$ cat config.mk
export PLATFORM = asap7
export DESIGN_NAME = ps2_scancode_decoder
export DESIGN_NICKNAME = d
export VERILOG_FILES = /design/src/rtl/ps2_scancode_decoder.sv
export SDC_FILE = /design/constraint.sdc
export NUM_CORES = 1
export LEC_CHECK = 0
export ABC_AREA = 1
export BUFFER_PORTS_ARGS = -buffer_cell BUFx2_ASAP7_75t_R
export CORE_AREA = 1 1 10.3 10.5
export CORNER = BC
export CTS_CLUSTER_DIAMETER = 30
export DETAILED_ROUTE_END_ITERATION = 8
export DIE_AREA = 0 0 11.3 11.5
export PLACE_DENSITY = 0.92
export RECOVER_POWER = 50
export SLEW_MARGIN = 30
export SYNTH_ARGS = -nofsm -noshare
export SYNTH_HDL_FRONTEND = slang
export SYNTH_SLANG_ARGS = --single-unit
$ cat constraint.sdc
# times in ps, capacitances in fF
create_clock -name clk -period 510 [get_ports clk]
set_input_delay 0 -clock clk [delete_from_list [all_inputs] [get_ports clk]]
set_output_delay 0 -clock clk [all_outputs]
set_load 0.5 [all_outputs]
$ cat src/rtl/ps2_scancode_decoder.sv
// Set-2 scancode decoder: pops bytes from ps2_keyboard and emits registered key events.
// Optional ASCII translation is built only when PS2_ASCII_LUT_EN is defined.
module ps2_scancode_decoder #(
    parameter int KEY_CNT_W = 8
) (
    input  logic                 clk,
    input  logic                 clrn,
    input  logic [7:0]           data,
    input  logic                 ready,
    input  logic                 overflow,
    output logic                 nextdata_n,
    output logic                 key_valid,
    output logic [7:0]           key_code,
    output logic                 key_ext,
    output logic                 key_release,
    output logic                 key_repeat,
    output logic                 mod_shift,
    output logic                 mod_ctrl,
    output logic                 mod_caps,
    output logic [7:0]           ascii,
    output logic [KEY_CNT_W-1:0] key_count,
    output logic [7:0]           err_cnt,
    output logic                 ovf_seen
);

    typedef enum logic {ST_ACCEPT, ST_DECODE} rx_state_t;
    typedef enum logic [2:0] {PF_NONE, PF_E0, PF_F0, PF_E0F0, PF_PAUSE} prefix_t;

    rx_state_t              state_q, state_d;
    prefix_t                prefix_q, prefix_d;
    logic [7:0]             byte_q, byte_d;
    logic [2:0]             skip_q, skip_d;
    logic                   hold_valid_q, hold_valid_d;
    logic                   hold_ext_q, hold_ext_d;
    logic [7:0]             hold_code_q, hold_code_d;
    logic                   key_valid_q, key_valid_d;
    logic [7:0]             key_code_q, key_code_d;
    logic                   key_ext_q, key_ext_d;
    logic                   key_release_q, key_release_d;
    logic                   key_repeat_q, key_repeat_d;
    logic                   shift_l_q, shift_l_d;
    logic                   shift_r_q, shift_r_d;
    logic                   ctrl_l_q, ctrl_l_d;
    logic                   ctrl_r_q, ctrl_r_d;
    logic                   caps_q, caps_d;
    logic [KEY_CNT_W-1:0]   key_count_q, key_count_d;
    logic [7:0]             err_cnt_q, err_cnt_d;
    logic                   ovf_seen_q, ovf_seen_d;

    logic                   emit;
    logic [7:0]             ev_code;
    logic                   ev_ext;
    logic                   ev_rel;
    logic                   ev_rep;
    logic                   err_inc;

`ifdef PS2_ASCII_LUT_EN
    logic [7:0]             ascii_q, ascii_d;
    logic [7:0]             lut_val;

    function automatic logic [7:0] set2_to_ascii(input logic [7:0] code);
        case (code)
            8'h1C: return 8'h61; 8'h32: return 8'h62; 8'h21: return 8'h63;
            8'h23: return 8'h64; 8'h24: return 8'h65; 8'h2B: return 8'h66;
            8'h34: return 8'h67; 8'h33: return 8'h68; 8'h43: return 8'h69;
            8'h3B: return 8'h6A; 8'h42: return 8'h6B; 8'h4B: return 8'h6C;
            8'h3A: return 8'h6D; 8'h31: return 8'h6E; 8'h44: return 8'h6F;
            8'h4D: return 8'h70; 8'h15: return 8'h71; 8'h2D: return 8'h72;
            8'h1B: return 8'h73; 8'h2C: return 8'h74; 8'h3C: return 8'h75;
            8'h2A: return 8'h76; 8'h1D: return 8'h77; 8'h22: return 8'h78;
            8'h35: return 8'h79; 8'h1A: return 8'h7A;
            8'h45: return 8'h30; 8'h16: return 8'h31; 8'h1E: return 8'h32;
            8'h26: return 8'h33; 8'h25: return 8'h34; 8'h2E: return 8'h35;
            8'h36: return 8'h36; 8'h3D: return 8'h37; 8'h3E: return 8'h38;
            8'h46: return 8'h39;
            8'h29: return 8'h20; 8'h5A: return 8'h0D; 8'h66: return 8'h08;
            default: return 8'h00;
        endcase
    endfunction
`endif

    assign nextdata_n = ~((state_q == ST_ACCEPT) & ready & clrn);

    always_comb begin
        state_d       = state_q;
        prefix_d      = prefix_q;
        byte_d        = byte_q;
        skip_d        = skip_q;
        hold_valid_d  = hold_valid_q;
        hold_ext_d    = hold_ext_q;
        hold_code_d   = hold_code_q;
        key_valid_d   = 1'b0;
        key_code_d    = key_code_q;
        key_ext_d     = key_ext_q;
        key_release_d = key_release_q;
        key_repeat_d  = key_repeat_q;
        shift_l_d     = shift_l_q;
        shift_r_d     = shift_r_q;
        ctrl_l_d      = ctrl_l_q;
        ctrl_r_d      = ctrl_r_q;
        caps_d        = caps_q;
        key_count_d   = key_count_q;
        err_cnt_d     = err_cnt_q;
        ovf_seen_d    = ovf_seen_q | overflow;
        emit          = 1'b0;
        ev_code       = byte_q;
        ev_ext        = (prefix_q == PF_E0) || (prefix_q == PF_E0F0);
        ev_rel        = (prefix_q == PF_F0) || (prefix_q == PF_E0F0);
        ev_rep        = 1'b0;
        err_inc       = 1'b0;
`ifdef PS2_ASCII_LUT_EN
        ascii_d       = ascii_q;
        lut_val       = 8'h00;
`endif

        if (state_q == ST_ACCEPT) begin
            if (ready) begin
                byte_d  = data;
                state_d = ST_DECODE;
            end
        end else begin
            state_d = ST_ACCEPT;
            if (prefix_q == PF_PAUSE) begin
                // The 7 bytes after E1 are swallowed; the last one releases a single Pause event.
                skip_d = skip_q - 3'd1;
                if (skip_q == 3'd1) begin
                    emit     = 1'b1;
                    ev_code  = 8'hE1;
                    ev_ext   = 1'b0;
                    ev_rel   = 1'b0;
                    prefix_d = PF_NONE;
                end
            end else if (byte_q == 8'h00 || byte_q == 8'hFF) begin
                err_inc  = 1'b1;
                prefix_d = PF_NONE;
            end else if (byte_q == 8'hE0) begin
                if (prefix_q == PF_F0 || prefix_q == PF_E0F0)
                    err_inc = 1'b1;
                prefix_d = PF_E0;
            end else if (byte_q == 8'hF0) begin
                if (prefix_q == PF_NONE)
                    prefix_d = PF_F0;
                else if (prefix_q == PF_E0)
                    prefix_d = PF_E0F0;
            end else if (byte_q == 8'hE1 && prefix_q == PF_NONE) begin
                prefix_d = PF_PAUSE;
                skip_d   = 3'd7;
            end else if ((byte_q == 8'hAA || byte_q == 8'hFA) && prefix_q == PF_NONE) begin
                prefix_d = PF_NONE;
            end else begin
                emit     = 1'b1;
                prefix_d = PF_NONE;
            end
        end

        if (err_inc && err_cnt_q != 8'hFF)
            err_cnt_d = err_cnt_q + 8'd1;

        if (emit) begin
            ev_rep        = !ev_rel && hold_valid_q &&
                            (hold_ext_q == ev_ext) && (hold_code_q == ev_code);
            key_valid_d   = 1'b1;
            key_code_d    = ev_code;
            key_ext_d     = ev_ext;
            key_release_d = ev_rel;
            key_repeat_d  = ev_rep;
            if (!ev_rel && !ev_rep) begin
                hold_valid_d = 1'b1;
                hold_ext_d   = ev_ext;
                hold_code_d  = ev_code;
                key_count_d  = key_count_q + KEY_CNT_W'(1);
            end else if (ev_rel && hold_valid_q &&
                         (hold_ext_q == ev_ext) && (hold_code_q == ev_code)) begin
                hold_valid_d = 1'b0;
            end
            if (ev_code == 8'h12 && !ev_ext) shift_l_d = !ev_rel;
            if (ev_code == 8'h59 && !ev_ext) shift_r_d = !ev_rel;
            if (ev_code == 8'h14 && !ev_ext) ctrl_l_d  = !ev_rel;
            if (ev_code == 8'h14 &&  ev_ext) ctrl_r_d  = !ev_rel;
            if (ev_code == 8'h58 && !ev_ext && !ev_rel && !ev_rep)
                caps_d = !caps_q;
`ifdef PS2_ASCII_LUT_EN
            // Case decision uses modifier state from before this event.
            if (!ev_ext && !ev_rel) begin
                lut_val = set2_to_ascii(ev_code);
                if (lut_val >= 8'h61 && lut_val <= 8'h7A &&
                    ((shift_l_q | shift_r_q) ^ caps_q))
                    lut_val = lut_val - 8'h20;
            end
            ascii_d = lut_val;
`endif
        end
    end

    always_ff @(posedge clk or negedge clrn) begin
        if (!clrn) begin
            state_q       <= ST_ACCEPT;
            prefix_q      <= PF_NONE;
            byte_q        <= 8'h00;
            skip_q        <= 3'd0;
            hold_valid_q  <= 1'b0;
            hold_ext_q    <= 1'b0;
            hold_code_q   <= 8'h00;
            key_valid_q   <= 1'b0;
            key_code_q    <= 8'h00;
            key_ext_q     <= 1'b0;
            key_release_q <= 1'b0;
            key_repeat_q  <= 1'b0;
            shift_l_q     <= 1'b0;
            shift_r_q     <= 1'b0;
            ctrl_l_q      <= 1'b0;
            ctrl_r_q      <= 1'b0;
            caps_q        <= 1'b0;
            key_count_q   <= '0;
            err_cnt_q     <= 8'h00;
            ovf_seen_q    <= 1'b0;
        end else begin
            state_q       <= state_d;
            prefix_q      <= prefix_d;
            byte_q        <= byte_d;
            skip_q        <= skip_d;
            hold_valid_q  <= hold_valid_d;
            hold_ext_q    <= hold_ext_d;
            hold_code_q   <= hold_code_d;
            key_valid_q   <= key_valid_d;
            key_code_q    <= key_code_d;
            key_ext_q     <= key_ext_d;
            key_release_q <= key_release_d;
            key_repeat_q  <= key_repeat_d;
            shift_l_q     <= shift_l_d;
            shift_r_q     <= shift_r_d;
            ctrl_l_q      <= ctrl_l_d;
            ctrl_r_q      <= ctrl_r_d;
            caps_q        <= caps_d;
            key_count_q   <= key_count_d;
            err_cnt_q     <= err_cnt_d;
            ovf_seen_q    <= ovf_seen_d;
        end
    end

`ifdef PS2_ASCII_LUT_EN
    always_ff @(posedge clk or negedge clrn) begin
        if (!clrn) ascii_q <= 8'h00;
        else       ascii_q <= ascii_d;
    end
    assign ascii = ascii_q;
`else
    assign ascii = 8'h00;
`endif

    assign key_valid   = key_valid_q;
    assign key_code    = key_code_q;
    assign key_ext     = key_ext_q;
    assign key_release = key_release_q;
    assign key_repeat  = key_repeat_q;
    assign mod_shift   = shift_l_q | shift_r_q;
    assign mod_ctrl    = ctrl_l_q | ctrl_r_q;
    assign mod_caps    = caps_q;
    assign key_count   = key_count_q;
    assign err_cnt     = err_cnt_q;
    assign ovf_seen    = ovf_seen_q;

endmodule
# After elaboration in Yosys (flattened, before gate mapping)
# Cells that the tools add are included.
[word_totals] ram_bits=0 mem_count=0 wordCells=132 romBits=0 latchBits=0 in_bits=12 regBits=59 output_inout_bits=41
[classes] bitwise_logic=7 eq_ne=23 div=0 order_cmp=0 n_mul=0 n_shift=0 addsub=3 n_reduce_logical=39 mux=40
[ops] cell="$eq A8 B8 Y1 const B" count=6
[ops] cell="$mux W3" count=13
[ops] cell="$mux W1" count=24
[ops] cell="$mux W8" count=3
[ops] cell="$logic_and A1 B1 Y1" count=17
[ops] cell="$add A8 B1 Y8 const B" count=2
[ops] cell="$eq A8 B5 Y1 const B" count=2
[ops] cell="$eq A8 B7 Y1 const B" count=2
[ops] cell="$reduce_and A2 Y1" count=8
[ops] cell="$eq A8 B8 Y1" count=1
[ops] cell="$logic_not A8 Y1" count=1
[ops] cell="$ne A8 B8 Y1 const B" count=1
[ops] cell="$eq A3 B1 Y1 const B" count=2
[ops] cell="$eq A3 B2 Y1 const B" count=2
[ops] cell="$ne A2 B2 Y1 const B" count=3
[ops] cell="$ne A6 B4 Y1 const B" count=1
[ops] cell="$reduce_and A5 Y1" count=1
[ops] cell="$logic_not A1 Y1" count=4
[ops] cell="$logic_or A1 B1 Y1" count=4
[ops] cell="$reduce_bool A2 Y1" count=2
[ops] cell="$eq A3 B3 Y1 const B" count=1
[ops] cell="$logic_not A3 Y1" count=1
[ops] cell="$or A1 B1 Y1" count=3
[ops] cell="$reduce_and A3 Y1" count=1
[ops] cell="other kinds (5)" count=7

# Logic depth before layout (Yosys ltp)
# Gate-level depths: netlist of run 1.
[depth] ltp_word=13 ltp_mapped=14 depth_no_buf=12

# Least setup slack after synthesis of run 1
# OpenSTA, ideal clock, no wires.
[synth_path] kind="register -> register" startpoint="register prefix_q[1]" endpoint="register hold_ext_q" required_time_ps=494.7 arrival_ps=247.6 path_stages_with_launch=12 path_buffers=2 synth_period_minus_slack_ps=263.0 slack_ps=247.0 cell_sequence="DFFASRHQNx1 > NAND2x2 > NOR3x2 > BUFx6f > AOI21x1 > NAND2x1 > NAND3x1 > NOR3x1 > AOI21x1 > BUFx12f > NAND2x2 > OAI21x1"
[synth_between] elab_chain_len=12 elab_cells_between_ends=33
[synth_rtl] element="start, declared" line="30" rtl="prefix_t prefix_q, prefix_d;"
[synth_rtl] element="start signal, assigned" line="219" rtl="prefix_q <= prefix_d;"
[synth_rtl] element="$eq A3 B2 Y1, on equally long branches" line="108, 107"
[synth_rtl] element="$logic_or A1 B1 Y1" line="108" rtl="ev_rel = (prefix_q == PF_F0) || (prefix_q == PF_E0F0);"
[synth_rtl] element="$mux W1" line="126" rtl="if (skip_q == 3'd1) begin"
[synth_rtl] element="$mux W1" line="123" rtl="if (prefix_q == PF_PAUSE) begin"
[synth_rtl] element="$mux W1" line="116" rtl="if (state_q == ST_ACCEPT) begin"
[synth_rtl] element="$logic_not A1 Y1" line="160, 167"
[synth_rtl] element="$logic_and A1 B1 Y1 (2 in series)" line="160" rtl="ev_rep = !ev_rel && hold_valid_q &&"
[synth_rtl] element="$logic_and A1 B1 Y1" line="161" rtl="(hold_ext_q == ev_ext) && (hold_code_q == ev_code);"
[synth_rtl] element="$logic_not A1 Y1" line="167" rtl="if (!ev_rel && !ev_rep) begin"
[synth_rtl] element="$logic_and A1 B1 Y1" line="167"
[synth_rtl] element="$reduce_and A2 Y1 (no line)"
[synth_rtl] element="end signal, assigned" line="223" rtl="hold_ext_q <= hold_ext_d;"
[synth_rtl] element="end, declared" line="34" rtl="logic hold_ext_q, hold_ext_d;"
# Several ways; a longest one is shown, not always the timed one.
# A chain may end at the register's enable or synchronous reset.

# Worst setup path in the final report of run 1
[layout_path] startpoint="register skip_q[0]" endpoint="register key_count_q[0], in the netlist key_count[0]"
[layout_between] elab_chain_len=11 elab_cells_between_ends=22
[layout_rtl] element="start, declared" line="32" rtl="logic [2:0] skip_q, skip_d;"
[layout_rtl] element="start signal, assigned" line="221" rtl="skip_q <= skip_d;"
[layout_rtl] element="$eq A3 B1 Y1 *" line="126"
[layout_rtl] element="branches (longest 9 deep; another with $mux W8)"
[layout_rtl] element="$reduce_and A2 Y1 (no line) *"
[layout_rtl] element="end signal, assigned" line="235" rtl="key_count_q <= key_count_d;"
[layout_rtl] element="end, declared" line="46" rtl="logic [KEY_CNT_W-1:0] key_count_q, key_count_d;"
# Mark *: on every way between the ends.

==> metrics.txt, run 1 <==
# TYPE chip_impl_metric gauge
chip_impl_info{name="status",value="completed"} 1
chip_impl_metric{name="post_route_cells_drive_above_1_share",unit="%"} 28.20
chip_impl_metric{name="worst-endpoint-required",unit="ps"} 542
chip_impl_metric{name="number_of_inserted_diodes",unit=""} 0
chip_impl_metric{name="core_area",unit="sq um"} 84.77
chip_impl_info{name="hold_path.class",value="primary input to flop"} 1
chip_impl_metric{name="netlist-cell-type-count",unit=""} 33
chip_impl_metric{name="cts_made_buffers",unit=""} 9
chip_impl_metric{name="timing_hold_violations_final",unit=""} 0
chip_impl_metric{name="floorplan.die_area",unit="sq um"} 130.0
chip_impl_info{name="path_delay_family",value="simple AND/OR/NAND/NOR gates"} 1
chip_impl_metric{name="power.combinational.fraction",unit="%"} 35.8
chip_impl_metric{name="max-cap-violations",unit=""} 0
chip_impl_metric{name="worst_path_largest_cell_delay",unit="ps"} 57
chip_impl_metric{name="setup_viol",unit=""} 0
chip_impl_info{name="worst-setup-path-type",value="flop to flop"} 1
chip_impl_metric{name="floorplan.die.width",unit="um"} 11.30
chip_impl_metric{name="via_count",unit=""} 3572
chip_impl_metric{name="start_util",unit="%"} 62.40
chip_impl_metric{name="cts_resized",unit=""} 0
chip_impl_info{name="cp_slowest_cell",value="DFFASRHQNx1_ASAP7_75t_R"} 1
chip_impl_metric{name="die_h",unit="um"} 11.50
chip_impl_metric{name="detailroute.wirelength.m4",unit="um"} 96
chip_impl_metric{name="vias_per_cell",unit=""} 5.953
chip_impl_metric{name="timing.max_slew.rel_slack",unit="%"} 37.01
chip_impl_metric{name="power_frac_clock",unit="%"} 26.8
chip_impl_metric{name="pwr-share-seq",unit="%"} 37.4
chip_impl_metric{name="yosysWarnings",unit=""} 1
chip_impl_metric{name="post_cts_setup_buffers",unit=""} 0
chip_impl_metric{name="clk_latency",unit="ps"} 45
chip_impl_metric{name="grt_first_pass_wirelength",unit="mm"} 1.599
chip_impl_metric{name="clock_sinks",unit=""} 59
chip_impl_metric{name="post-place-ws",unit="ps"} 160.7
chip_impl_metric{name="post-route-worst-setup-slack",unit="ps"} 150.1
chip_impl_metric{name="num_io_pins",unit=""} 53
chip_impl_metric{name="worst_pin_slew",unit="ps"} 201.6
chip_impl_metric{name="grt_usage",unit="%"} 9.507
chip_impl_metric{name="area_delta_synth_final",unit="%"} 20.65
chip_impl_metric{name="drt-m2-wl",unit="um"} 324
chip_impl_metric{name="final_gp_congestion",unit=""} 0.6133
chip_impl_info{name="tritoncts",value="built"} 1
chip_impl_metric{name="seq_area_frac_synth",unit="%"} 42.28
chip_impl_metric{name="drt-wirelength-per-cell",unit="um"} 1.590
chip_impl_info{name="cts_root_buffer",value="BUFx2_ASAP7_75t_R"} 1
chip_impl_metric{name="h-tree-depth",unit=""} 3
chip_impl_metric{name="drt_drc_violations_left",unit=""} 0
chip_impl_metric{name="finalWorstPathRequiredPeriod",unit="ps"} 359.9
chip_impl_metric{name="total_congestion_overflow_after_global_routing",unit=""} 0
chip_impl_metric{name="syn_area_per_cell",unit="sq um"} 0.1370
chip_impl_metric{name="hpwl",unit="um"} 693
chip_impl_metric{name="post_dp_cell_area",unit="sq um"} 59.40
chip_impl_info{name="critical_path.startpoint_type",value="flop"} 1
chip_impl_info{name="timing.critical_path.cells",value="INVx2 -> AND3x1 -> AOI21x1 -> NOR2x1 -> NOR2x1 -> NAND2x1 -> NOR3x1 -> AOI21x1 -> BUFx3 -> XOR2x2"} 1
chip_impl_metric{name="worst_ir_drop_on_vdd",unit="uV"} 1943
chip_impl_metric{name="grt_pass1_vias",unit=""} 3430
chip_impl_info{name="route.top_layer_used",value="M5"} 1
chip_impl_metric{name="firstDrtPassIters",unit=""} 4
chip_impl_metric{name="placed_cells",unit=""} 548
chip_impl_info{name="most-common-layout-cells",value="91 x BUFx2_ASAP7_75t_R, 67 x INVx1_ASAP7_75t_R, 59 x DFFASRHQNx1_ASAP7_75t_R, 59 x TIEHIx1_ASAP7_75t_R, 41 x NOR2x1_ASAP7_75t_R"} 1
chip_impl_metric{name="power.switching_fraction",unit="%"} 37.43
chip_impl_metric{name="detail_route.iter0.violations",unit=""} 141
chip_impl_metric{name="maxClockFrequency",unit="MHz"} 2779
chip_impl_metric{name="final.setup_skew",unit="ps"} 4.042
chip_impl_metric{name="timing.critical_path.fanout_max",unit=""} 16
chip_impl_info{name="rsz0062_at_grt",value="no"} 1
chip_impl_info{name="worstSetupEndpointType",value="flop"} 1
chip_impl_metric{name="path_clk_slew",unit="ps"} 23
chip_impl_metric{name="internal-power",unit="uW"} 338.8
chip_impl_metric{name="routed_wirelength",unit="um"} 954
chip_impl_metric{name="final.fill_count",unit=""} 368
chip_impl_metric{name="fraction_of_the_cycle_the_final_worst_path_needs",unit="%"} 70.56
chip_impl_metric{name="timing.setup.tns",unit="ps"} 0
chip_impl_metric{name="power_switching",unit="uW"} 202.7
chip_impl_metric{name="cp_data_arrival_time",unit="ps"} 392
chip_impl_metric{name="netlist_area",unit="sq um"} 52.90
chip_impl_metric{name="cellLeakagePower",unit="nW"} 30.82
chip_impl_metric{name="post_synth_inst_count",unit=""} 386
chip_impl_metric{name="powerDensity",unit="nW/um^2"} 8485
chip_impl_metric{name="final_max_slew_viol_count",unit=""} 0
chip_impl_info{name="layout_commonest_cell",value="BUFx2_ASAP7_75t_R"} 1
chip_impl_metric{name="drt.antenna.violating_nets",unit=""} 0
chip_impl_metric{name="final-instance-count-excl-fill",unit=""} 600
chip_impl_metric{name="worst_hold_slack",unit="ps"} 1.797
chip_impl_metric{name="num-nets-final",unit=""} 539
chip_impl_metric{name="routed-wl-m3",unit="um"} 505
chip_impl_metric{name="pin_count_of_the_biggest_net_entering_global_routing",unit=""} 61
chip_impl_metric{name="finalInstanceArea",unit="sq um"} 63.82
chip_impl_metric{name="cp.buffers_inverters",unit=""} 2
chip_impl_metric{name="yosys_register_bits",unit=""} 59
chip_impl_metric{name="total_of_buffers_placed_on_input_and_output_ports",unit=""} 44
chip_impl_metric{name="cts_max_path_buffers",unit=""} 2
chip_impl_metric{name="fp-row-count",unit=""} 34
## synth_stat cells
master / n / area, sq um
XOR2x2_ASAP7_75t_R: 13 / 2.085
OR4x1_ASAP7_75t_R: 2 / 0.2041
BUFx12f_ASAP7_75t_R: 1 / 0.2624
AND2x4_ASAP7_75t_R: 1 / 0.1458
NAND2x2_ASAP7_75t_R: 13 / 1.895
AND3x1_ASAP7_75t_R: 11 / 0.9623
AND4x1_ASAP7_75t_R: 4 / 0.4082
AOI22x1_ASAP7_75t_R: 3 / 0.4374
AOI21x1_ASAP7_75t_R: 15 / 1.750
XNOR2x2_ASAP7_75t_R: 2 / 0.3208
OAI21x1_ASAP7_75t_R: 26 / 3.033
NAND3x1_ASAP7_75t_R: 7 / 1.123
BUFx4f_ASAP7_75t_R: 1 / 0.1166
DFFASRHQNx1_ASAP7_75t_R: 59 / 22.37
INVx2_ASAP7_75t_R: 3 / 0.1750
NOR3x1_ASAP7_75t_R: 2 / 0.3208
AOI211x1_ASAP7_75t_R: 3 / 0.5249
TIELOx1_ASAP7_75t_R: 1 / 0.04374
BUFx2_ASAP7_75t_R: 11 / 0.8019
OR2x2_ASAP7_75t_R: 1 / 0.08748
AO21x1_ASAP7_75t_R: 34 / 2.974
NOR2x1_ASAP7_75t_R: 41 / 3.587
AND2x2_ASAP7_75t_R: 16 / 1.400
NOR3x2_ASAP7_75t_R: 2 / 0.5832
BUFx6f_ASAP7_75t_R: 3 / 0.4374
OR3x1_ASAP7_75t_R: 1 / 0.08748
AO32x1_ASAP7_75t_R: 1 / 0.1166
BUFx3_ASAP7_75t_R: 1 / 0.08748
INVx1_ASAP7_75t_R: 67 / 2.931
NAND2x1_ASAP7_75t_R: 38 / 3.324
OA211x2_ASAP7_75t_R: 1 / 0.1166
TIEHIx1_ASAP7_75t_R: 1 / 0.04374
OAI22x1_ASAP7_75t_R: 1 / 0.1458
## tightest hold or removal path, delay by kind of cell
kind	cells	cell delay, ps
AO/OA/AOI/OAI	1	14
buffers and inverters	4	47
## metrics by stage
step | utilization [%] | power (mW)
6_report | 75.28 | 0.5415
5_1_grt | 75.28 | 0.5603
4_1_cts | 75.04 | 0.5407
3_5_place_dp | 70.07 | 0.3912
3_3_place_gp | 70.07 | 0.3864
2_1_floorplan | - | 0.3554
## metal layers
layer  global-route usage, %  vias to the layer above
M1                         -                     1414
M2                     20.86                     1918
M3                     19.63                      209
M4                     3.315                       31
M5                     2.849                        0
M6                         0                        0
M7                         0                        -
## state kept, by name, indices dropped and copies added, names as in the netlist, 3 cells and up
register     flops
hold_code_q      8
key_code         8
skip_q           3
byte_q           8
prefix_q         3
err_cnt          8
key_count        8
## final timing paths
kind                                             to                startpoint  slack [ps]  cells past startpoint
min in group asynchronous  key_count[4]$_DFFE_PN0P_                      clrn          21                      4
hold reg to reg            key_count[7]$_DFFE_PN0P_  key_count[7]$_DFFE_PN0P_          39                      1
hold / removal                byte_q[3]$_DFFE_PN0P_                   data[3]           2                      5
max in group asynchronous     shift_l_q$_DFFE_PN0P_                      clrn         443                      4
setup / recovery           key_count[0]$_DFFE_PN0P_     skip_q[0]$_DFFE_PN0P_         150                     10
setup reg to reg           key_count[0]$_DFFE_PN0P_     skip_q[0]$_DFFE_PN0P_         150                     10
## timing repair
action | 4_1_cts | 5_1_grt
hold buffers | 33 | 3
setup endpoints to repair | 0 | 0
hold endpoints to repair | 69 | 3
## cells by family (layout without fill, tap and decap cells)
logic type | count (synthesis) | after routing | share of synthesized area [%]
AND/OR/NAND/NOR | 139 | 139 | 26.71
buffers and inverters | 87 | 168 | 9.096
AO/OA/AOI/OAI | 84 | 84 | 17.20
flip-flops | 59 | 59 | 42.28
XOR/XNOR | 15 | 15 | 4.548
other | 2 | 67 | 0.1654
## area by class of cell
| cell class | instances | area, sq um | area share, % |
|---|---|---|---|
| clock buffer | 14 | 1.662 | 2.605 |
| clock inverter | 2 | 0.1458 | 0.2285 |
| inverter | 70 | 3.106 | 4.866 |
| multi-input combinational | 238 | 25.63 | 40.16 |
| sequential | 59 | 22.37 | 35.05 |
| tap | 68 | 1.983 | 3.107 |
| tie | 67 | 2.931 | 4.592 |
| timing repair buffer | 82 | 5.992 | 9.390 |
## power groups by stage
stage / Sequential [mW] / Clock [mW] / Combinational, mW
6_report: 0.202 / 0.145 / 0.194
5_1_grt: 0.205 / 0.153 / 0.203
4_1_cts: 0.202 / 0.145 / 0.193
3_5_place_dp: 0.206 / 0 / 0.185
3_3_place_gp: 0.205 / 0 / 0.181
2_1_floorplan: 0.201 / 0 / 0.154
No activity file was read; power rests on OpenSTA's default activity.
==> inputs of run 2 (changes only) <==
- CORE_AREA: 1 1 10.3 10.5 -> 1 1 11.1 11.3
- DIE_AREA: 0 0 11.3 11.5 -> 0 0 12.1 12.3
- PLACE_DENSITY: 0.92 -> 0.84
- clock period: 510 -> 300 ps (I/O delays scaled with it)
==> run 2 against run 1 <==
Global-route usage shrank 1.0 points. Sequential power grew 69%. Maximum frequency grew 28%. Highest routed layer unchanged. Sequential share of layout area shrank 0.62 points. Routed wire length grew 1.7%. Core utilization shrank 11 points. Largest cell class unchanged.
==> metrics.txt, run 2 (synthesized netlist as in run 1, its figures left out) <==
# TYPE chip_impl_metric gauge
chip_impl_info{name="status",value="completed"} 1
chip_impl_metric{name="power.switching_fraction",unit="%"} 39.54
chip_impl_info{name="tritoncts",value="built"} 1
chip_impl_metric{name="finalWorstPathRequiredPeriod",unit="ps"} 281.8
chip_impl_metric{name="power_switching",unit="uW"} 346.5
chip_impl_metric{name="setup_viol",unit=""} 0
chip_impl_metric{name="h-tree-depth",unit=""} 3
chip_impl_metric{name="worst-endpoint-required",unit="ps"} 333
chip_impl_metric{name="pin_count_of_the_biggest_net_entering_global_routing",unit=""} 33
chip_impl_metric{name="maxClockFrequency",unit="MHz"} 3549
chip_impl_metric{name="cellLeakagePower",unit="nW"} 31.74
chip_impl_metric{name="num_io_pins",unit=""} 53
chip_impl_metric{name="routed_wirelength",unit="um"} 970
chip_impl_metric{name="total_congestion_overflow_after_global_routing",unit=""} 0
chip_impl_metric{name="cts_made_buffers",unit=""} 9
chip_impl_info{name="rsz0062_at_grt",value="no"} 1
chip_impl_info{name="hold_path.class",value="primary input to flop"} 1
chip_impl_metric{name="placed_cells",unit=""} 564
chip_impl_metric{name="final_gp_congestion",unit=""} 0.5461
chip_impl_metric{name="fp-row-count",unit=""} 37
chip_impl_metric{name="timing.setup.tns",unit="ps"} 0
chip_impl_metric{name="cts_max_path_buffers",unit=""} 2
chip_impl_metric{name="cp_data_arrival_time",unit="ps"} 315
chip_impl_metric{name="num-nets-final",unit=""} 555
chip_impl_metric{name="number_of_inserted_diodes",unit=""} 0
chip_impl_metric{name="drt_drc_violations_left",unit=""} 0
chip_impl_metric{name="worst_pin_slew",unit="ps"} 101.3
chip_impl_metric{name="power_frac_clock",unit="%"} 22.5
chip_impl_metric{name="floorplan.die_area",unit="sq um"} 148.8
chip_impl_metric{name="drt-wirelength-per-cell",unit="um"} 1.559
chip_impl_metric{name="firstDrtPassIters",unit=""} 4
chip_impl_metric{name="start_util",unit="%"} 52.72
chip_impl_metric{name="grt_pass1_vias",unit=""} 3605
chip_impl_metric{name="clk_latency",unit="ps"} 46
chip_impl_metric{name="multi_input_area",unit="sq um"} 25.63
chip_impl_metric{name="pwr-share-seq",unit="%"} 38.9
chip_impl_info{name="cts_root_buffer",value="BUFx2_ASAP7_75t_R"} 1
chip_impl_metric{name="timing.max_slew.rel_slack",unit="%"} 68.33
chip_impl_metric{name="grt_usage",unit="%"} 8.490
chip_impl_info{name="critical_path.startpoint_type",value="flop"} 1
chip_impl_metric{name="detail_route.iter0.violations",unit=""} 91
chip_impl_metric{name="drt.antenna.violating_nets",unit=""} 0
chip_impl_metric{name="die_h",unit="um"} 12.30
chip_impl_metric{name="hpwl",unit="um"} 714.9
chip_impl_metric{name="max-cap-violations",unit=""} 0
chip_impl_metric{name="clock_sinks",unit=""} 59
chip_impl_info{name="most-common-layout-cells",value="98 x BUFx2_ASAP7_75t_R, 67 x INVx1_ASAP7_75t_R, 59 x DFFASRHQNx1_ASAP7_75t_R, 59 x TIEHIx1_ASAP7_75t_R, 41 x NOR2x1_ASAP7_75t_R"} 1
chip_impl_metric{name="worst_ir_drop_on_vdd",unit="uV"} 3910
chip_impl_metric{name="vias_per_cell",unit=""} 5.897
chip_impl_info{name="worst-setup-path-type",value="flop to flop"} 1
chip_impl_metric{name="ff_latch_area",unit="sq um"} 22.37
chip_impl_metric{name="post_route_cells_drive_above_1_share",unit="%"} 30.29
chip_impl_metric{name="final.setup_skew",unit="ps"} 4.078
chip_impl_metric{name="internal-power",unit="uW"} 529.8
chip_impl_metric{name="final.fill_count",unit=""} 528
chip_impl_info{name="layout_commonest_cell",value="BUFx2_ASAP7_75t_R"} 1
chip_impl_metric{name="timing_hold_violations_final",unit=""} 0
chip_impl_metric{name="powerDensity",unit="nW/um^2"} 13490
chip_impl_metric{name="via_count",unit=""} 3668
chip_impl_metric{name="final-instance-count-excl-fill",unit=""} 622
chip_impl_metric{name="timing.critical_path.fanout_max",unit=""} 11
chip_impl_info{name="worstSetupEndpointType",value="flop"} 1
chip_impl_metric{name="floorplan.die.width",unit="um"} 12.10
chip_impl_metric{name="final_max_slew_viol_count",unit=""} 0
chip_impl_metric{name="power.combinational.fraction",unit="%"} 38.6
chip_impl_metric{name="path_clk_slew",unit="ps"} 24
chip_impl_metric{name="grt_first_pass_wirelength",unit="mm"} 1.637
chip_impl_metric{name="core_area",unit="sq um"} 100.3
chip_impl_metric{name="fraction_of_the_cycle_the_final_worst_path_needs",unit="%"} 93.92
chip_impl_metric{name="area_delta_synth_final",unit="%"} 22.82
chip_impl_metric{name="total_of_buffers_placed_on_input_and_output_ports",unit=""} 44
run 2: cell count changes in the layout (fill, tap and decap cells not counted):
cell,change
BUFx3_ASAP7_75t_R,+9
BUFx2_ASAP7_75t_R,+7
BUFx12_ASAP7_75t_R,-4
BUFx8_ASAP7_75t_R,+2
BUFx6f_ASAP7_75t_R,+1
INVx3_ASAP7_75t_R,-1
INVx4_ASAP7_75t_R,+1
INVx5_ASAP7_75t_R,+1
run 2: area by class of cell:
cell class | instances | share of cell area, %
inverter | 70 | 4.780
multi-input combinational | 238 | 39.45
sequential | 59 | 34.43
clock inverter | 3 | 0.4039
timing repair buffer | 98 | 11.33
tap | 74 | 3.321
clock buffer | 13 | 1.773
tie | 67 | 4.511
run 2: power by group through the flow:
| stage | registers [mW] | clock network [mW] | logic (mW) |
|---|---|---|---|
| after floorplan | 0.342 | 0 | 0.262 |
| after global placement | 0.346 | 0 | 0.319 |
| after detailed placement | 0.347 | 0 | 0.324 |
| after CTS | 0.341 | 0.198 | 0.339 |
| after global routing | 0.345 | 0.208 | 0.356 |
| final | 0.341 | 0.197 | 0.338 |
run 2: metrics by stage:
stage / hold slack, ps / cell area (sq um) / setup WS [ps] / utilization (%) / power [mW]
floorplan: -16.90 / 55.74 / 37.04 / - / 0.6042
global placement: 14.67 / 60.51 / 28.19 / 60.30 / 0.6653
detailed placement: 14.90 / 60.51 / 22.50 / 60.30 / 0.6713
CTS: 1.314 / 64.98 / 18.83 / 64.76 / 0.8785
global route: 3.566 / 64.97 / 6.604 / 64.75 / 0.9092
finish: 4.509 / 64.97 / 18.24 / 64.75 / 0.8763
run 2: final timing paths:
kind                                          start                  endpoint  slack [ps]  cells after the start
setup / recovery            prefix_q[0]$_DFFE_PN0P_  key_count[5]$_DFFE_PN0P_          18                     10
hold / removal                                ready         state_q$_DFF_PN0_           5                      4
setup reg to reg            prefix_q[0]$_DFFE_PN0P_  key_count[5]$_DFFE_PN0P_          18                     10
hold reg to reg            hold_valid_q$_DFFE_PN0P_  hold_valid_q$_DFFE_PN0P_          39                      1
max in group asynchronous                      clrn     shift_l_q$_DFFE_PN0P_         254                      5
min in group asynchronous                      clrn  key_count[4]$_DFFE_PN0P_          11                      5
run 2: repair_timing:
action                    in CTS  in global routing
hold buffers                  42                  0
resized for setup              0                  0
hold endpoints to repair      37                  0
setup buffers                  0                  0
run 2: worst max-delay path, stage by stage (launching register included):
cell and delay (ps):
DFFASRHQNx1_ASAP7_75t_R 57, NAND2x2_ASAP7_75t_R 21, NOR3x2_ASAP7_75t_R 22, NAND2x2_ASAP7_75t_R 25, AND2x4_ASAP7_75t_R 20, XNOR2x2_ASAP7_75t_R 28
INVx1_ASAP7_75t_R 8, NAND2x1_ASAP7_75t_R 11, OAI21x1_ASAP7_75t_R 43, NOR2x1_ASAP7_75t_R 18, AOI21x1_ASAP7_75t_R 12
run 2: per-layer routing:
layer	routed length (um)	track usage, %
M6	0	0
M7	0	0
M2	350	18.70
M4	101	3.217
M3	486	17.09
M5	33	2.627
==> inputs of run 3 (changes only) <==
- ABC_AREA: 1 -> 0
- CORE_AREA: 1 1 11.1 11.3 -> 1 1 10.7 10.9
- DIE_AREA: 0 0 12.1 12.3 -> 0 0 11.7 11.9
- PLACE_DENSITY: 0.84 -> 0.83
==> run 3 against run 2 <==
Power is 2.6% lower. Non-clock buffer count is 6 lower. Global-route usage is 0.22 points lower. Critical path type unchanged. Sequential share of layout area is 3.6 points higher. Clock skew is 0.85 ps lower. Synthesized area is 10% lower. Register-to-register slack worse by 7 ps.
==> metrics.txt, run 3 <==
# TYPE chip_impl_metric gauge
chip_impl_metric{name="grt_pass1_vias",unit=""} 3229
chip_impl_metric{name="worst_pin_slew",unit="ps"} 107.5
chip_impl_metric{name="cp_data_arrival_time",unit="ps"} 320
chip_impl_info{name="synth_top_cells_by_area",value="DFFASRHQNx1_ASAP7_75t_R 47%, INVx1_ASAP7_75t_R 5.0%, XNOR2x2_ASAP7_75t_R 4.7%"} 1
chip_impl_metric{name="start_util",unit="%"} 50.57
chip_impl_metric{name="via_count",unit=""} 3391
chip_impl_info{name="critical_path.reg2reg.startpoint",value="state_q$_DFF_PN0_"} 1
chip_impl_metric{name="total_of_buffers_placed_on_input_and_output_ports",unit=""} 44
chip_impl_info{name="critical_path.startpoint_type",value="flop"} 1
chip_impl_info{name="status",value="completed"} 1
chip_impl_metric{name="h-tree-depth",unit=""} 3
chip_impl_metric{name="num_io_pins",unit=""} 53
chip_impl_metric{name="power.switching_fraction",unit="%"} 33.17
chip_impl_metric{name="groute.layer.m3.usage",unit="%"} 16.39
chip_impl_metric{name="floorplan.die_area",unit="sq um"} 139.2
chip_impl_metric{name="postSynth.asyncResetShare",unit="%"} 100.0
chip_impl_metric{name="clk_latency",unit="ps"} 44
chip_impl_metric{name="post_cts_setup_buffers",unit=""} 0
chip_impl_metric{name="drt.antenna.violating_nets",unit=""} 0
chip_impl_metric{name="worst_ir_drop_on_vdd",unit="uV"} 4063
chip_impl_metric{name="powerDensity",unit="nW/um^2"} 14530
chip_impl_info{name="most-common-layout-cells",value="87 x BUFx2_ASAP7_75t_R, 59 x DFFASRHQNx1_ASAP7_75t_R, 59 x TIEHIx1_ASAP7_75t_R"} 1
chip_impl_metric{name="area_delta_synth_final",unit="%"} 23.63
chip_impl_metric{name="internal-power",unit="uW"} 570.3
chip_impl_info{name="cp-startpoint",value="state_q$_DFF_PN0_"} 1
chip_impl_info{name="netlist.top_cell.by_area",value="DFFASRHQNx1_ASAP7_75t_R"} 1
chip_impl_metric{name="timing_hold_violations_final",unit=""} 0
chip_impl_info{name="post_synth_most_frequent_cells",value="59 x DFFASRHQNx1_ASAP7_75t_R, 54 x INVx1_ASAP7_75t_R, 25 x NAND2x1_ASAP7_75t_R"} 1
chip_impl_metric{name="setup_viol",unit=""} 0
chip_impl_metric{name="post_route_cells_drive_above_1_share",unit="%"} 36.04
chip_impl_metric{name="gr-usage-m4",unit="%"} 2.256
chip_impl_metric{name="timing.setup.tns",unit="ps"} 0
chip_impl_metric{name="power.combinational.fraction",unit="%"} 33.9
chip_impl_metric{name="power_switching",unit="uW"} 283.0
chip_impl_metric{name="grt_first_pass_wirelength",unit="mm"} 1.487
chip_impl_metric{name="timing.critical_path.fanout_max",unit=""} 16
chip_impl_metric{name="final.fill_count",unit=""} 499
chip_impl_info{name="worstSetupEndpointType",value="flop"} 1
chip_impl_metric{name="pin_count_of_the_biggest_net_entering_global_routing",unit=""} 32
chip_impl_info{name="hold_path.class",value="primary input to flop"} 1
chip_impl_metric{name="netlist-cell-type-count",unit=""} 39
chip_impl_metric{name="yosys_register_bits",unit=""} 59
chip_impl_metric{name="cellLeakagePower",unit="nW"} 29.00
chip_impl_metric{name="syn_area_per_cell",unit="sq um"} 0.1431
chip_impl_metric{name="fp-row-count",unit=""} 36
chip_impl_metric{name="yosysWarnings",unit=""} 1
chip_impl_info{name="worstHoldStart",value="data[6]"} 1
chip_impl_metric{name="total_congestion_overflow_after_global_routing",unit=""} 0
chip_impl_info{name="globalRoute.busiestLayer",value="M2"} 1
chip_impl_metric{name="cts_resized",unit=""} 0
chip_impl_metric{name="hpwl",unit="um"} 671.2
chip_impl_metric{name="grt.m2_usage",unit="%"} 18.99
chip_impl_metric{name="pwr-share-seq",unit="%"} 41.3
chip_impl_metric{name="grt_usage",unit="%"} 8.273
chip_impl_metric{name="timing.max_slew.rel_slack",unit="%"} 66.40
chip_impl_info{name="synthMostInstantiatedCell",value="DFFASRHQNx1_ASAP7_75t_R"} 1
chip_impl_info{name="cts_root_buffer",value="BUFx2_ASAP7_75t_R"} 1
chip_impl_metric{name="die_h",unit="um"} 11.90
chip_impl_metric{name="max-cap-violations",unit=""} 0
chip_impl_metric{name="post_synth_inst_count",unit=""} 332
chip_impl_metric{name="routed_wirelength",unit="um"} 887
chip_impl_info{name="layout_commonest_cell",value="BUFx2_ASAP7_75t_R"} 1
chip_impl_metric{name="worst-endpoint-required",unit="ps"} 331
chip_impl_metric{name="cts_max_path_buffers",unit=""} 2
chip_impl_metric{name="num-nets-final",unit=""} 489
chip_impl_metric{name="synthDominantCellAreaShare",unit="%"} 47.07
chip_impl_metric{name="maxClockFrequency",unit="MHz"} 3466
chip_impl_metric{name="vias_per_cell",unit=""} 6.143
chip_impl_metric{name="fraction_of_the_cycle_the_final_worst_path_needs",unit="%"} 96.17
chip_impl_metric{name="seq_area_frac_synth",unit="%"} 47.07
chip_impl_metric{name="drt_drc_violations_left",unit=""} 0
chip_impl_metric{name="detail_route.iter0.violations",unit=""} 87
chip_impl_metric{name="firstDrtPassIters",unit=""} 4
chip_impl_metric{name="cts_made_buffers",unit=""} 9
chip_impl_metric{name="final.setup_skew",unit="ps"} 3.225
chip_impl_metric{name="finalWorstPathRequiredPeriod",unit="ps"} 288.5
chip_impl_metric{name="number_of_inserted_diodes",unit=""} 0
chip_impl_info{name="tritoncts",value="built"} 1
chip_impl_metric{name="core_area",unit="sq um"} 93.95
chip_impl_info{name="ys.flop_type",value="DFFASRHQNx1_ASAP7_75t_R"} 1
chip_impl_metric{name="drt-wirelength-per-cell",unit="um"} 1.607
chip_impl_metric{name="power_frac_clock",unit="%"} 24.7
chip_impl_metric{name="final_max_slew_viol_count",unit=""} 0
chip_impl_metric{name="floorplan.die.width",unit="um"} 11.70
chip_impl_metric{name="netlist_area",unit="sq um"} 47.52
chip_impl_metric{name="clock_sinks",unit=""} 59
chip_impl_metric{name="path_clk_slew",unit="ps"} 21
chip_impl_info{name="rsz0062_at_grt",value="no"} 1
chip_impl_metric{name="fin_total_pwr",unit="uW"} 853.3
chip_impl_metric{name="final_gp_congestion",unit=""} 0.5973
chip_impl_info{name="worst-setup-path-type",value="flop to flop"} 1
run 3: path summary, 6_finish.rpt:
path                                       endpoint  slack (ps)  cells past startpoint
max                        key_count[5]$_DFFE_PN0P_          11                      8
min                           byte_q[6]$_DFFE_PN0P_           2                      5
max reg2reg                key_count[5]$_DFFE_PN0P_          11                      8
min reg2reg                  key_repeat$_DFFE_PN0P_          38                      1
max in group asynchronous     skip_q[0]$_DFFE_PN0P_         263                      4
min in group asynchronous  key_count[3]$_DFFE_PN0P_           5                      4
run 3: cell type report:
cell class | instances | area [sq um] | area share, %
sequential | 59 | 22.37 | 38.07
multi-input combinational | 192 | 20.41 | 34.75
timing repair buffer | 92 | 6.911 | 11.76
tie | 67 | 2.931 | 4.989
inverter | 56 | 2.537 | 4.319
tap | 72 | 2.100 | 3.574
clock buffer | 13 | 1.414 | 2.408
clock inverter | 1 | 0.07290 | 0.1241
run 3: timing repair:
item	4_1_cts	5_1_grt
endpoints found under the hold margin	41	1
hold buffers	32	1
endpoints found under the setup margin	0	0
run 3: cells by family (layout without fill, tap and decap cells):
family,count (synthesis),in the layout,synth area share (%)
compound gates,64,64,14.48
xor+xnor,18,18,6.106
buf+inv,79,162,9.788
flops,59,59,47.07
other cells,2,67,0.1841
simple gates,110,110,22.37
run 3: layer usage:
metal,vias to the layer above,part of all wire (%),wire (um)
M7,-,0,0
M6,2,0,0
M5,2,4.1,36
M4,44,9.6,85
M3,214,50,441
M2,1826,36,323
M1,1303,-,-
run 3: power by group through the flow:
stage                     Clock (mW)  Sequential, mW  Combinational, mW
final                          0.211           0.353              0.290
after global routing           0.221           0.357              0.305
after CTS                      0.212           0.353              0.290
after detailed placement           0           0.360              0.277
after global placement             0           0.359              0.274
after floorplan                    0           0.353              0.218
run 3: per-stage QoR:
stage                     setup WS (ps)  instance area [sq um]  utilization (%)  hold slack, ps  cells
after floorplan                   20.34                  50.36                -          -16.90    397
after global placement            23.40                  54.86            58.40           14.90    505
after detailed placement          20.18                  54.86            58.40           14.94    505
after CTS                         16.23                  58.68            62.46          0.4715    551
after global routing              6.478                  58.74            62.52          0.1596    552
final                             11.48                  58.74            62.52           2.200    552
run 3: worst max-delay path, cell delays in order (launching register included):
cell                     delay, ps
DFFASRHQNx1_ASAP7_75t_R         45
INVx1_ASAP7_75t_R               14
AND4x1_ASAP7_75t_R              43
NAND2x1_ASAP7_75t_R             30
AND3x1_ASAP7_75t_R              20
OR5x2_ASAP7_75t_R               40
NAND3x2_ASAP7_75t_R             34
OR2x2_ASAP7_75t_R               25
XNOR2x2_ASAP7_75t_R             20
